## src/rtl/fifo_pkg.sv

```systemverilog
// Shared defaults and mode encodings for the programmable FIFO.
package fifo_pkg;

  localparam int unsigned FIFO_D_W   = 8;
  localparam int unsigned FIFO_AD_W  = 4;
  localparam int unsigned FIFO_DEPTH = 2 ** FIFO_AD_W;
  localparam int unsigned FIFO_AF_TH = FIFO_DEPTH - 2;
  localparam int unsigned FIFO_AE_TH = 2;

  localparam int unsigned FIFO_STD  = 0;
  localparam int unsigned FIFO_FWFT = 1;

endpackage : fifo_pkg

```

## src/rtl/fifo_mem.sv

```systemverilog
// FIFO storage: register array, one synchronous write port, one asynchronous read port.
module fifo_mem
  import fifo_pkg::*;
#(
  parameter int unsigned D_W  = FIFO_D_W,
  parameter int unsigned AD_W = FIFO_AD_W
) (
  input  logic            clk,
  input  logic            we,
  input  logic [AD_W-1:0] wr_addr,
  input  logic [D_W-1:0]  wr_data,
  input  logic [AD_W-1:0] rd_addr,
  output logic [D_W-1:0]  rd_data
);

  localparam int unsigned DEPTH = 2 ** AD_W;

  logic [D_W-1:0] mem [DEPTH];

  // Contents are intentionally not reset.
  always_ff @(posedge clk) begin
    if (we) begin
      mem[wr_addr] <= wr_data;
    end
  end

  assign rd_data = mem[rd_addr];

endmodule : fifo_mem

```

## src/rtl/fifo_prog.sv

```systemverilog
// Synchronous FIFO with occupancy count, programmable almost flags, sticky
// error flags and standard or first-word-fall-through read mode.
module fifo_prog
  import fifo_pkg::*;
#(
  parameter int unsigned D_W   = FIFO_D_W,
  parameter int unsigned AD_W  = FIFO_AD_W,
  parameter int unsigned AF_TH = (2 ** AD_W) - 2,
  parameter int unsigned AE_TH = FIFO_AE_TH,
  parameter int unsigned FWFT  = FIFO_STD
) (
  input  logic            clk,
  input  logic            rst,
  input  logic            write,
  input  logic            read,
  input  logic [D_W-1:0]  data_in,
  output logic [D_W-1:0]  data_out,
  output logic            full,
  output logic            empty,
  output logic            almost_full,
  output logic            almost_empty,
  output logic [AD_W:0]   count,
  output logic            overflow,
  output logic            underflow
);

  localparam int unsigned DEPTH = 2 ** AD_W;
  localparam int unsigned CW    = AD_W + 1;

  logic [AD_W-1:0] wr_ptr;
  logic [AD_W-1:0] rd_ptr;
  logic [CW-1:0]   count_nxt;
  logic [D_W-1:0]  rd_data;
  logic            wr_acc;
  logic            rd_acc;

  // Acceptance uses the registered flags only.
  assign wr_acc = write && !full;
  assign rd_acc = read && !empty;

  always_comb begin
    count_nxt = count;
    if (wr_acc && !rd_acc) begin
      count_nxt = count + CW'(1);
    end else if (rd_acc && !wr_acc) begin
      count_nxt = count - CW'(1);
    end
  end

  fifo_mem #(
    .D_W  (D_W),
    .AD_W (AD_W)
  ) u_mem (
    .clk     (clk),
    .we      (wr_acc),
    .wr_addr (wr_ptr),
    .wr_data (data_in),
    .rd_addr (rd_ptr),
    .rd_data (rd_data)
  );

  // Flags are registered from the next count so they track count exactly.
  always_ff @(posedge clk or negedge rst) begin
    if (!rst) begin
      wr_ptr       <= '0;
      rd_ptr       <= '0;
      count        <= '0;
      full         <= 1'b0;
      empty        <= 1'b1;
      almost_full  <= 1'b0;
      almost_empty <= 1'b1;
      overflow     <= 1'b0;
      underflow    <= 1'b0;
    end else begin
      if (wr_acc) begin
        wr_ptr <= wr_ptr + AD_W'(1);
      end
      if (rd_acc) begin
        rd_ptr <= rd_ptr + AD_W'(1);
      end
      count        <= count_nxt;
      full         <= (count_nxt == CW'(DEPTH));
      empty        <= (count_nxt == '0);
      almost_full  <= (count_nxt >= CW'(AF_TH));
      almost_empty <= (count_nxt <= CW'(AE_TH));
      overflow     <= overflow  | (write && full);
      underflow    <= underflow | (read && empty);
    end
  end

  generate
    if (FWFT == FIFO_FWFT) begin : g_fwft
      // Head word is presented directly; zero while nothing is stored.
      assign data_out = empty ? '0 : rd_data;
    end else begin : g_std
      logic [D_W-1:0] data_q;

      always_ff @(posedge clk or negedge rst) begin
        if (!rst) begin
          data_q <= '0;
        end else if (rd_acc) begin
          data_q <= rd_data;
        end
      end

      assign data_out = data_q;
    end
  endgenerate

endmodule : fifo_prog

```

## config.mk

```make
export PLATFORM = ihp-sg13g2
export DESIGN_NAME = fifo_prog
export DESIGN_NICKNAME = d
export VERILOG_FILES = /design/src/rtl/fifo_pkg.sv /design/src/rtl/fifo_mem.sv /design/src/rtl/fifo_prog.sv
export SDC_FILE = /design/constraint.sdc
export NUM_CORES = 1
export LEC_CHECK = 0
export BUFFER_PORTS_ARGS = -buffer_cell sg13g2_buf_2
export CORE_ASPECT_RATIO = 0.6
export CORE_MARGIN = 20
export CORE_UTILIZATION = 29
export CTS_CLUSTER_DIAMETER = 50
export DETAILED_ROUTE_END_ITERATION = 8
export HOLD_SLACK_MARGIN = 0.03
export MAX_ROUTING_LAYER = Metal4
export PLACE_DENSITY_LB_ADDON = 0.25
export SYNTH_ARGS = -nofsm -noshare
export SYNTH_HDL_FRONTEND = slang
export SYNTH_HIERARCHICAL = 1
export SYNTH_SLANG_ARGS = --single-unit
```

## constraint.sdc

```tcl
create_clock -name clk -period 1.7 [get_ports clk]
set_clock_uncertainty 0.15 [all_clocks]
set_input_delay 0.34 -clock clk [delete_from_list [all_inputs] [get_ports clk]]
set_output_delay 0.34 -clock clk [all_outputs]
set_load 0.01 [all_outputs]
```

* After elaboration in Yosys (flattened, before gate mapping)
Memory sizes are Yosys's and may differ from the RTL's. A register that Yosys moved wholly into a read port is not among the register bits. Index checks and enable logic that the tools add are counted.
Word-level totals: register bits 19, bits in latches 0, memory bits (writable) 128, memory bits (read-only) 0, bits of input ports 12, memories 1
Operators by class: add/subtract/negate cells 4, multipliers 0, divide/modulo/power cells 0, order comparisons 2, eq/ne operators 1, shift operators 0, mux-type cells 4, bitwise operators 2, reductions and logical operators 12
Memory list:
- u_mem.mem | words 16, width 8, read ports 1, clocked after memory_dff 1, write ports 1, RTL line fifo_mem.sv:18 | logic [D_W-1:0] mem [DEPTH];
Operators with widths (number):
- $mux W5 | 2
- $add A4 B1 Y4 const B | 2
- $logic_and A1 B1 Y1 | 6
- $add A5 B1 Y5 const B | 1
- $eq A5 B5 Y1 const B | 1
- $ge A5 B4 Y1 const B | 1
- $le A5 B2 Y1 const B | 1
- $logic_not A1 Y1 | 5
- $logic_not A5 Y1 | 1
- $sub A5 B1 Y5 const B | 1
- $mux W1 | 2
- $or A1 B1 Y1 | 2

* Depth between registers and ports, before layout
Gate-level depths: netlist (run 1).
word-level depth 7, depth in mapped cells 6, depth with buffers taken out 6

* Hierarchy
The synthesis (run 1) kept the hierarchy.
Modules (own cells, without submodules):
- fifo_mem | instances 1, cells each 386, area an instance 10922.1 µm², seq. area each 6270.6 µm²
- fifo_prog | instances 1, cells each 108, area an instance 2255.1 µm², seq. area each 1322.7 µm²

* Worst setup path after synthesis (run 1)
OpenSTA, ideal clock, no wires.
kind input port to flip-flop, start point input write, end point memory u_mem/mem[10][0] (netlist name), setup time 0.123 ns, arrival 1.043 ns, slack 0.383 ns, stages on the path 6, path buffers 1, cells stage by stage nand2b_2 -> inv_4 -> nand3b_1 -> nor2_1 -> buf_8 -> mux2_2
On the way: word-level cells in the longest chain between the ends 3
Ends and longest elaborated chain:
- from (decl) | RTL line fifo_prog.sv:14 | input logic write,
- $logic_and A1 B1 Y1 | RTL line fifo_prog.sv:38 | assign wr_acc = write && !full;
- net wr_acc | RTL line fifo_prog.sv:34 | logic wr_acc;
- $mux W1 | RTL line fifo_mem.sv:22 | if (we) begin
- $mux W1 (implied by the code) | RTL line fifo_mem.sv:23 | mem[wr_addr] <= wr_data;
- to (decl) | RTL line fifo_mem.sv:18
The timed path passes the listed nets, and every way through them passes these cells.

* Final worst setup path (run 1)
start point input write, end point memory u_mem/mem[5][2] (netlist name)
Same word-level chain as after synthesis.

==> results of run 1 <==
-- layout make-up --
type	count	area [sq um]	area share (%)
clock inverter	5	27.22	0.1704
inverter	5	32.66	0.2045
clock buffer	49	1504	9.417
sequential	155	7593	47.54
multi-input combinational	282	4897	30.66
tie	128	929.0	5.816
timing repair buffer	99	988.8	6.191
-- registers in the layout, indices dropped and copies added (netlist names) --
register / count
u_mem/mem: 128
almost_full: 1
wr_ptr: 4
data_out: 8
full: 1
underflow: 1
count: 5
rd_ptr: 4
empty: 1
overflow: 1
almost_empty: 1
-- Yosys cell counts (3+ instances only) --
master,number
sg13g2_o21ai_1,4
sg13g2_buf_1,21
sg13g2_nor3_2,3
sg13g2_nor2_1,17
sg13g2_inv_1,4
sg13g2_nand4_1,3
sg13g2_and2_1,3
sg13g2_a21o_1,3
sg13g2_mux4_1,32
sg13g2_mux2_2,8
sg13g2_mux2_1,129
sg13g2_a21oi_1,3
sg13g2_nand3_1,8
sg13g2_nand2_1,11
sg13g2_buf_2,9
sg13g2_xnor2_1,13
sg13g2_dfrbpq_1,155
sg13g2_nand3b_1,5
sg13g2_a22oi_1,21
sg13g2_nor3_1,4
sg13g2_buf_8,12
sg13g2_nand2b_1,4
sg13g2_buf_4,9
-- kinds of logic after synthesis --
group | count (synthesis) | synth area share (%)
AO/OA/AOI/OAI | 31 | 2.500
XOR/XNOR | 13 | 1.432
buffers and inverters | 56 | 5.163
flip-flops | 155 | 57.62
multiplexers | 169 | 28.23
other | 1 | 0.05508
AND/OR/NAND/NOR | 69 | 4.998
-- how the worst max path moves through the flow --
stage / end / startpoint / slack [ns]
global placement: u_mem/mem[5][1]$_DFFE_PP_ / write / 0.20
global route: u_mem/mem[5][2]$_DFFE_PP_ / write / 0.09
floorplan: u_mem/mem[10][0]$_DFFE_PP_ / write / 0.38
finish: u_mem/mem[5][2]$_DFFE_PP_ / write / 0.15
CTS: u_mem/mem[5][4]$_DFFE_PP_ / write / 0.17
detailed placement: u_mem/mem[5][7]$_DFFE_PP_ / write / 0.13
-- critical path, delay by kind of cell --
| family | cells | cell delay, ns |
|---|---|---|
| mux | 1 | 0.20 |
| buf+inv | 4 | 0.68 |
| simple gates | 3 | 0.42 |
-- through the flow --
step	worst slack [ns]	hold WS [ns]	cell area (sq um)	util, %	std cells
floorplan	0.3833	0.1197	14100	-	621
CTS	0.1683	0.03024	15960	36.54	722
global placement	0.1957	0.1216	14340	32.85	663
detailed placement	0.1333	0.1254	14340	32.85	663
finish	0.1499	0.05392	15970	36.58	723
global route	0.08702	0.03140	15970	36.58	723
-- metal layers --
layer	wire length (microns)	vias up	GRT usage [%]
Metal5	0	-	-
Metal1	-	2280	-
Metal4	200	0	0
Metal2	11490	2006	10.54
Metal3	12950	37	9.866
-- report_power, final --
| part | switching (mW) | internal, mW | total (mW) |
|---|---|---|---|
| logic | 1.52 | 2.39 | 3.91 |
| registers | 0.727 | 7.34 | 8.07 |
| clock network | 1.26 | 2.80 | 4.06 |
==> run metrics, run 1 <==
run status=complete, but fails checks; failing checks=fanout limit; most used cells in the layout excluding fill and tap cells=sg13g2_dfrbpq_1 (155), sg13g2_mux2_1 (129), sg13g2_tiehi (128); die width=315.2 microns; share of the clock period used by the worst path=between 90% and 100%; largest voltage drop on the vdd net=12.69 mV; number of buffers inserted by hold repair at cts=5; number of well-tap cells placed=0; share of post-route cells with drive strength above 1=17.01%; GRT Total Usage=7.049%; Hold Violations, Final=0; most common cell after layout, fill and taps aside=sg13g2_dfrbpq_1; standard-cell rows=42; maximum number of pins on one net before global-route repair=17; Routed WL per cell=roughly 34 microns; Worst Min Path Start=data_in[4]; max-capacitance violation count=0; 1st-iter DRT viols=140; total power per unit cell area=1004 nW/um^2; final-report max-slew violation count=0; combined area of all synthesized cells=13180 sq um; data required time of the critical path=1.80 ns; number of remaining DRC errors=0; TritonCTS clock tree=done; Antenna diodes=0; Worst Max-Slew Pin Slew=0.3007 ns; cells traversed along the worst timing path=dlygate4sd3_1 > buf_2 > nand2b_2 > inv_4 > nand3b_1 > nor2_1 > buf_2 > mux2_1; first-pass GRT wire length=36940 microns; CP max stage delay=between 0.3 and 0.4 ns; total number of yosys warnings=4; FF-to-FF path depth=5; cells taking the most area after synthesis=sg13g2_dfrbpq_1 (58%), sg13g2_mux2_1 (18%), sg13g2_mux4_1 (9.3%); number of top-level pins=31; most repeated library cell on the critical path=sg13g2_buf_2; setup slack of the worst register-to-register path=between 0.2 and 0.3 ns; number of antenna violations at the first check in global routing=0; Post-Syn Area per Cell=26.68 sq um; total number of H-tree levels=5; worst hold endpoint=u_mem/mem[5][4]$_DFFE_PP_; via/cell ratio=between 5 and 6; leakage power=1843 nW; RR Startpoint=rd_ptr[0]$_DFFE_PN0P_; height of the chip=205.1 microns; Total Routed Length=24630 microns; number of filler instances in the final layout=approximately 2700; Detail Route Antenna Nets=0; gr ovfl total=0; Slew headroom=88.01%; total clock buffers created by CTS=49; maximum net fanout on the critical path=6; CORE AREA=between 40000 and 50000 sq um; Die Area=around 65000 sq um; leading area contributor after synthesis=sg13g2_dfrbpq_1; commonest register cell after synthesis=sg13g2_dfrbpq_1; Area Growth Syn to Fin=21.20%; register bit count reported by yosys=~160; Pwr Total=16.04 mW; area share of the leading cell type in the synthesized netlist=57.62%; max-fanout violation count=1; number of global-route vias before repair=4874; Setup Crit Path Kind=in -> reg; setup total negative slack=0 ns; worst hold path depth=2; vias post-DR=4323; time the worst path needs with I/O delays and setup=1.550 ns; quantity of I/O buffers inserted on ports=30; Bufs on Longest Clock Path=3; highest achievable clock rate=645.1 MHz; count of mapped cells out of synthesis=494; Clock Tree Root=sg13g2_buf_8; slowest library cell on the worst path=sg13g2_dlygate4sd3_1; Clock Sink Count=155; Pre-Repair DR Iteration Count=4; gp weighted congestion=roughly 0.57; data arrival time of the critical path=1.65 ns; Final setup viols=0; Layout Nets=732; startpoint type of the worst setup path=input port; post-cts resize count=0; worst min path class=in -> reg; initial cell density of the core=30.18%; half-perimeter wire length of the detailed placement result=17910 microns; buffers inserted during post-CTS setup optimization=0; Clk Latency, worst-skew pair=about 0.37 ns; type of element capturing the critical path=flop; Yosys cell types=34; Seq/Total Area, Yosys=57.62%; CTS clk-pin slew, worst paths=0.03 ns; Reg2Reg Capture Point=data_out[6]$_DFFE_PN0P_; unrepaired setup endpoints after global routing=false
No activity file was read; power rests on OpenSTA's default activity.
==> run 2: changes to the inputs <==
--- a/config.mk
+++ b/config.mk
@@ -16,5 +16,4 @@
 export PLACE_DENSITY_LB_ADDON = 0.25
 export SYNTH_ARGS = -nofsm -noshare
 export SYNTH_HDL_FRONTEND = slang
-export SYNTH_HIERARCHICAL = 1
 export SYNTH_SLANG_ARGS = --single-unit
==> run metrics, run 2 <==
proportion of total power due to net switching=between 20% and 30%; cell class contributing the biggest share of worst-path delay=buffers and inverters; first-pass GRT wire length=37760 microns; Slew headroom=88.53%; GR Layer Usage Metal2=between 10% and 20%; Layout Nets=783; failing checks=fanout limit; Setup Crit Path Kind=in -> reg; run status=complete, but fails checks; setup total negative slack=0 ns; startpoint type of the worst setup path=input port; most numerous cell in the Yosys netlist=sg13g2_dfrbpq_1; post-layout util=between 30% and 40%; leading area contributor after synthesis=sg13g2_dfrbpq_1; time the worst path needs with I/O delays and setup=about 1.7 ns; Detail Route Antenna Nets=0; highest achievable clock rate=604.5 MHz; data required time of the critical path=1.80 ns; Clock Tree Root=sg13g2_buf_8; number of antenna violations at the first check in global routing=0; Clk network pwr share=between 20% and 30%; total number of H-tree levels=5; final std cells w/o fill=774; share of the clock period used by the worst path=97.32%; number of global-route vias before repair=5000; global routing Metal4 resource utilization=0%; count of mapped cells out of synthesis=541; gp weighted congestion=0.5626; half-perimeter wire length of the detailed placement result=18590 microns; Clock Sink Count=155; 1st-iter DRT viols=156; combined area of all synthesized cells=approximately 13000 sq um; Hold Violations, Final=0; Yosys cell types=29; final-report max-slew violation count=0; Area Growth Syn to Fin=22.03%; standard-cell rows=42; combinational share of power=24.5%; die width=between 300 and 400 microns; cells taking the most area after synthesis=sg13g2_dfrbpq_1 (58%), sg13g2_mux2_1 (19%), sg13g2_mux4_1 (7.0%); Pre-Repair DR Iteration Count=4; register bit count reported by yosys=155; leakage power=1832 nW; Internal Pwr Total=between 10 and 15 mW; Post-Syn Area per Cell=around 24 sq um; Seq/Total Area, Yosys=57.77%; via/cell ratio=roughly 6; quantity of I/O buffers inserted on ports=30; CTS clk-pin slew, worst paths=0.02 ns; Final setup viols=0; GRT Total Usage=between 7 and 8%; maximum number of pins on one net before global-route repair=17; Worst Min Path Start=data_in[7]; maximum net fanout on the critical path=8; share of post-route cells with drive strength above 1=between 10% and 20%; max-capacitance violation count=0; unrepaired setup endpoints after global routing=true; commonest register cell after synthesis=sg13g2_dfrbpq_1; Routed WL per cell=32.38 microns; height of the chip=roughly 200 microns; Worst Path Buf+Inv=4; RR Startpoint=empty$_DFF_PN1_; max-fanout violation count=1; Clk Latency, worst-skew pair=roughly 0.37 ns; top cell types by occurrence after synthesis=sg13g2_dfrbpq_1 (155), sg13g2_mux2_1 (139), sg13g2_buf_1 (28); area share of the leading cell type in the synthesized netlist=approximately 58%; slowest library cell on the worst path=sg13g2_dlygate4sd3_1; total number of yosys warnings=1; number of well-tap cells placed=0; initial cell density of the core=30.16%; TritonCTS clock tree=done; Global Route Metal3 Usage=under 10%; sequential fraction of design power=50.0%; Worst Max-Slew Pin Slew=0.2877 ns; largest voltage drop on the vdd net=52.80 mV; cells traversed along the worst timing path=dlygate4sd3_1 > buf_2 > nor2b_2 > nand3b_1 > buf_1 > nor2_1 > buf_2 > mux2_1; beginning of the critical path=write; total clock buffers created by CTS=49; number of top-level pins=31; type of element capturing the critical path=flop; worst min path class=in -> reg; total power per unit cell area=991.9 nW/um^2; highest-utilization routing layer at the global route stage=Metal2; most used cells in the layout excluding fill and tap cells=sg13g2_dfrbpq_1 (155), sg13g2_mux2_1 (139), sg13g2_tiehi (128); data arrival time of the critical path=~1.8 ns; vias post-DR=4510; CORE AREA=43590 sq um; number of remaining DRC errors=0; Die Area=64520 sq um; standard cell area after detailed placement=~14000 sq um; total placed cells including tap cells=716; most repeated library cell on the critical path=sg13g2_buf_2; net switching component of the power=about 3.5 mW; CP max stage delay=approximately 0.34 ns; most common cell after layout, fill and taps aside=sg13g2_dfrbpq_1; register name with the most flops=u_mem.mem; Bufs on Longest Clock Path=3; Antenna diodes=0; Total Routed Length=around 25000 microns; flip-flop count of the largest register after layout=between 100 and 150; post-route cell area=16040 sq um; gr ovfl total=0; Pwr Total=15.91 mW
## run 2: changes by cell type after synthesis, sizes merged, moves of 4 or more
cell / change
nand2b: +12
nor2b: +17
a21oi: +13
a22oi: -11
nor2: +5
xnor2: -4
mux4: -8
o21ai: +23
buf: +5
nand3b: -4
## run 2: cell type report
class                           instances  area, sq um
Fill cell                            2659        27550
Sequential cell                       155         7593
Multi-Input combinational cell        323         4964
Clock buffer                           49         1504
Timing Repair Buffer                  108        990.7
Tie cell                              128        929.0
Inverter                                6        32.66
Clock inverter                          5        27.22
## run 2: power groups by stage
stage,Combinational (mW),Clock [mW],Sequential [mW]
final,3.89,4.06,7.96
after detailed placement,3.87,0,8.01
after global placement,3.83,0,7.95
after global routing,4.23,4.28,8.09
after floorplan,3.01,0,7.72
after CTS,3.93,4.10,7.97
## run 2: worst register-to-register path: stages (launching register included)
cell             delay (ns)
sg13g2_dfrbpq_1        0.19
sg13g2_nand2_1         0.24
sg13g2_buf_1           0.19
sg13g2_nor2_1          0.16
sg13g2_a21oi_1         0.11
sg13g2_o21ai_1         0.16
sg13g2_and2_1          0.14
## run 2: timing repair
item,4_1_cts,5_1_grt
setup buffers,0,1
endpoints found under the setup margin,0,27
hold buffers,3,0
gates resized for setup,0,6
hold endpoints to repair,3,0
## run 2: worst paths after layout
path                                              endpoint  slack (ns)  depth (start not counted)
worst max register to register              full$_DFF_PN0_        0.25                          6
worst min register to register         underflow$_DFF_PN0_        0.13                          1
worst min-delay path            u_mem.mem[15][7]$_DFFE_PP_        0.05                          2
worst max-delay path             u_mem.mem[5][3]$_DFFE_PP_        0.05                          8
max in group asynchronous            wr_ptr[3]$_DFFE_PN0P_        0.67                          3
min in group asynchronous               overflow$_DFF_PN0_        0.38                          2
## run 2: cell families (layout without fill, tap and decap cells)
group           after synthesis  after routing  synth area share, %
compound gates               56             56                4.083
flops                       155            155                57.77
buf+inv                      62            168                4.500
other cells                   1            128              0.05521
simple gates                 93             93                6.239
mux                         163            163                26.14
xor+xnor                     11             11                1.215
## run 2: per-stage QoR
stage / worst slack (ns) / hold slack, ns
2_1_floorplan: 0.3401 / 0.1212
3_3_place_gp: 0.01755 / 0.1242
3_5_place_dp: 0.006568 / 0.1264
4_1_cts: 0.02993 / 0.03289
5_1_grt: -0.007134 / 0.03823
6_report: 0.04563 / 0.04655
## run 2: per-layer routing
layer	share of wire, %	wire length (microns)
Metal5	0	0
Metal4	1.0	257
Metal3	51	12810
Metal2	48	11990
==> run 3: changes to the inputs <==
--- a/config.mk
+++ b/config.mk
@@ -6,9 +6,12 @@
 export NUM_CORES = 1
 export LEC_CHECK = 0
 export BUFFER_PORTS_ARGS = -buffer_cell sg13g2_buf_2
+export CELL_PAD_IN_SITES_DETAIL_PLACEMENT = 0
+export CELL_PAD_IN_SITES_GLOBAL_PLACEMENT = 1
 export CORE_ASPECT_RATIO = 0.6
 export CORE_MARGIN = 20
 export CORE_UTILIZATION = 29
+export CTS_BUF_LIST = sg13g2_buf_16
 export CTS_CLUSTER_DIAMETER = 50
 export DETAILED_ROUTE_END_ITERATION = 8
 export HOLD_SLACK_MARGIN = 0.03
==> run metrics, run 3 (same netlist as run 2, synthesis figures left out) <==
most common cell after layout, fill and taps aside=sg13g2_dfrbpq_1; Metal4 wire length=223 microns; flip-flop count of the largest register after layout=128; total number of H-tree levels=5; unrepaired setup endpoints after global routing=false; Die Area=64520 sq um; Hold Violations, Final=0; 1st-iter DRT viols=97; largest voltage drop on the vdd net=9.998 mV; CORE AREA=43590 sq um; total clock buffers created by CTS=49; Metal3 layer wire length in the routed design=roughly 13000 microns; max-capacitance violation count=0; Routed WL per cell=31.28 microns; die width=314.9 microns; buffers inserted during post-CTS setup optimization=0; Antenna diodes=0; number of top-level pins=31; half-perimeter wire length of the detailed placement result=18350 microns; number of well-tap cells placed=0; time the worst path needs with I/O delays and setup=between 1 and 1.5 ns; number of filler instances in the final layout=between 2000 and 3000; run status=complete, but fails checks; setup slack of the worst register-to-register path=0.28 ns; startpoint type of the worst setup path=flop; quantity of I/O buffers inserted on ports=30; standard-cell rows=42; first-pass GRT wire length=37160 microns; height of the chip=a little over 200 microns; post-layout util=about two fifths; max-fanout violation count=1; most used cells in the layout excluding fill and tap cells=sg13g2_dfrbpq_1 (155), sg13g2_mux2_1 (139), sg13g2_tiehi (128); type of element capturing the critical path=flop; FF-to-FF path depth=5; post-route cell area=roughly 17000 sq um; number of antenna violations at the first check in global routing=0; share of post-route cells with drive strength above 1=13.71%; maximum net fanout on the critical path=8; maximum number of pins on one net before global-route repair=17; RR Startpoint=full$_DFF_PN0_; number of global-route vias before repair=5152; number of remaining DRC errors=0; Worst Max-Slew Pin Slew=0.2792 ns; Slew headroom=88.87%; number of buffers inserted by hold repair at cts=0; post-cts resize count=0; Detail Route Antenna Nets=0; initial cell density of the core=30.16%; gp weighted congestion=0.5728; Clock Sink Count=155; register name with the most flops=u_mem.mem; highest routed metal layer=Metal4; TritonCTS clock tree=done; final std cells w/o fill=773; standard cell area after detailed placement=14450 sq um; highest achievable clock rate=between 700 and 800 MHz; Pwr Total=17.43 mW; beginning of the critical path=full$_DFF_PN0_; Final setup viols=0; CTS clk-pin slew, worst paths=0.02 ns; Total Routed Length=24180 microns; Pre-Repair DR Iteration Count=4; total placed cells including tap cells=719; share of the clock period used by the worst path=83.50%; Area Growth Syn to Fin=27.01%; worst hold path depth=2; Reg2Reg Capture Point=u_mem.mem[1][4]$_DFFE_PP_; failing checks=fanout limit; setup total negative slack=0 ns; final worst hold slack=0.1072 ns; total power per unit cell area=around 1000 nW/um^2; post-placement worst setup slack=0.02954 ns; Clk Latency, worst-skew pair=0.29 ns; leakage power=1811 nW; WL Metal2=approximately 11000 microns; gr ovfl total=0; data arrival time of the critical path=1.43 ns; Setup Crit Path Kind=reg -> reg; via/cell ratio=5.816; vias post-DR=4496; GRT Total Usage=7.034%; final setup slack of the worst path=about 0.28 ns; worst hold endpoint=underflow$_DFF_PN0_; Clock Tree Root=sg13g2_buf_16; Worst Min Path Start=read; worst min path class=in -> reg; final-report max-slew violation count=0; Bufs on Longest Clock Path=3; Layout Nets=782; data required time of the critical path=between 1.5 and 2 ns
## run 3: metal layers
metal   vias up  GRT usage (%)
Metal5        -              -
Metal4        0              0
Metal3       43          10.25
Metal2     2055          10.01
Metal1     2398              -
## run 3: critical path, stage by stage, from the launching register on
cell and delay (ns):
sg13g2_dfrbpq_1 0.20, sg13g2_nor2b_2 0.17, sg13g2_nand3b_1 0.26, sg13g2_nor2b_1 0.17
sg13g2_buf_2 0.17, sg13g2_mux2_1 0.18
## run 3: cell type report
class / instances / area (sq um) / area share (%)
flip-flops and latches: 155 / 7593 / 45.48
inverters: 6 / 32.66 / 0.1956
clock buffers: 49 / 2223 / 13.31
multi-input cells: 323 / 4953 / 29.67
repair buffers: 107 / 938.0 / 5.618
clock inverters: 5 / 27.22 / 0.1630
tie cells: 128 / 929.0 / 5.564
## run 3: how the worst max path moves through the flow
stage                                      endpoint  slack (ns)  depth (start not counted)
after floorplan           u_mem.mem[7][7]$_DFFE_PP_        0.34                          7
after global placement    u_mem.mem[6][2]$_DFFE_PP_        0.08                          6
after detailed placement  u_mem.mem[1][4]$_DFFE_PP_        0.03                          6
after CTS                   data_out[4]$_DFFE_PN0P_        0.25                          5
after global routing        data_out[4]$_DFFE_PN0P_        0.16                          5
final                     u_mem.mem[1][4]$_DFFE_PP_        0.28                          5
## run 3: power breakdown
part	switching (mW)	internal [mW]
combinational	1.57	2.28
clock	1.48	4.18
sequential	0.641	7.29
total	3.69	13.7
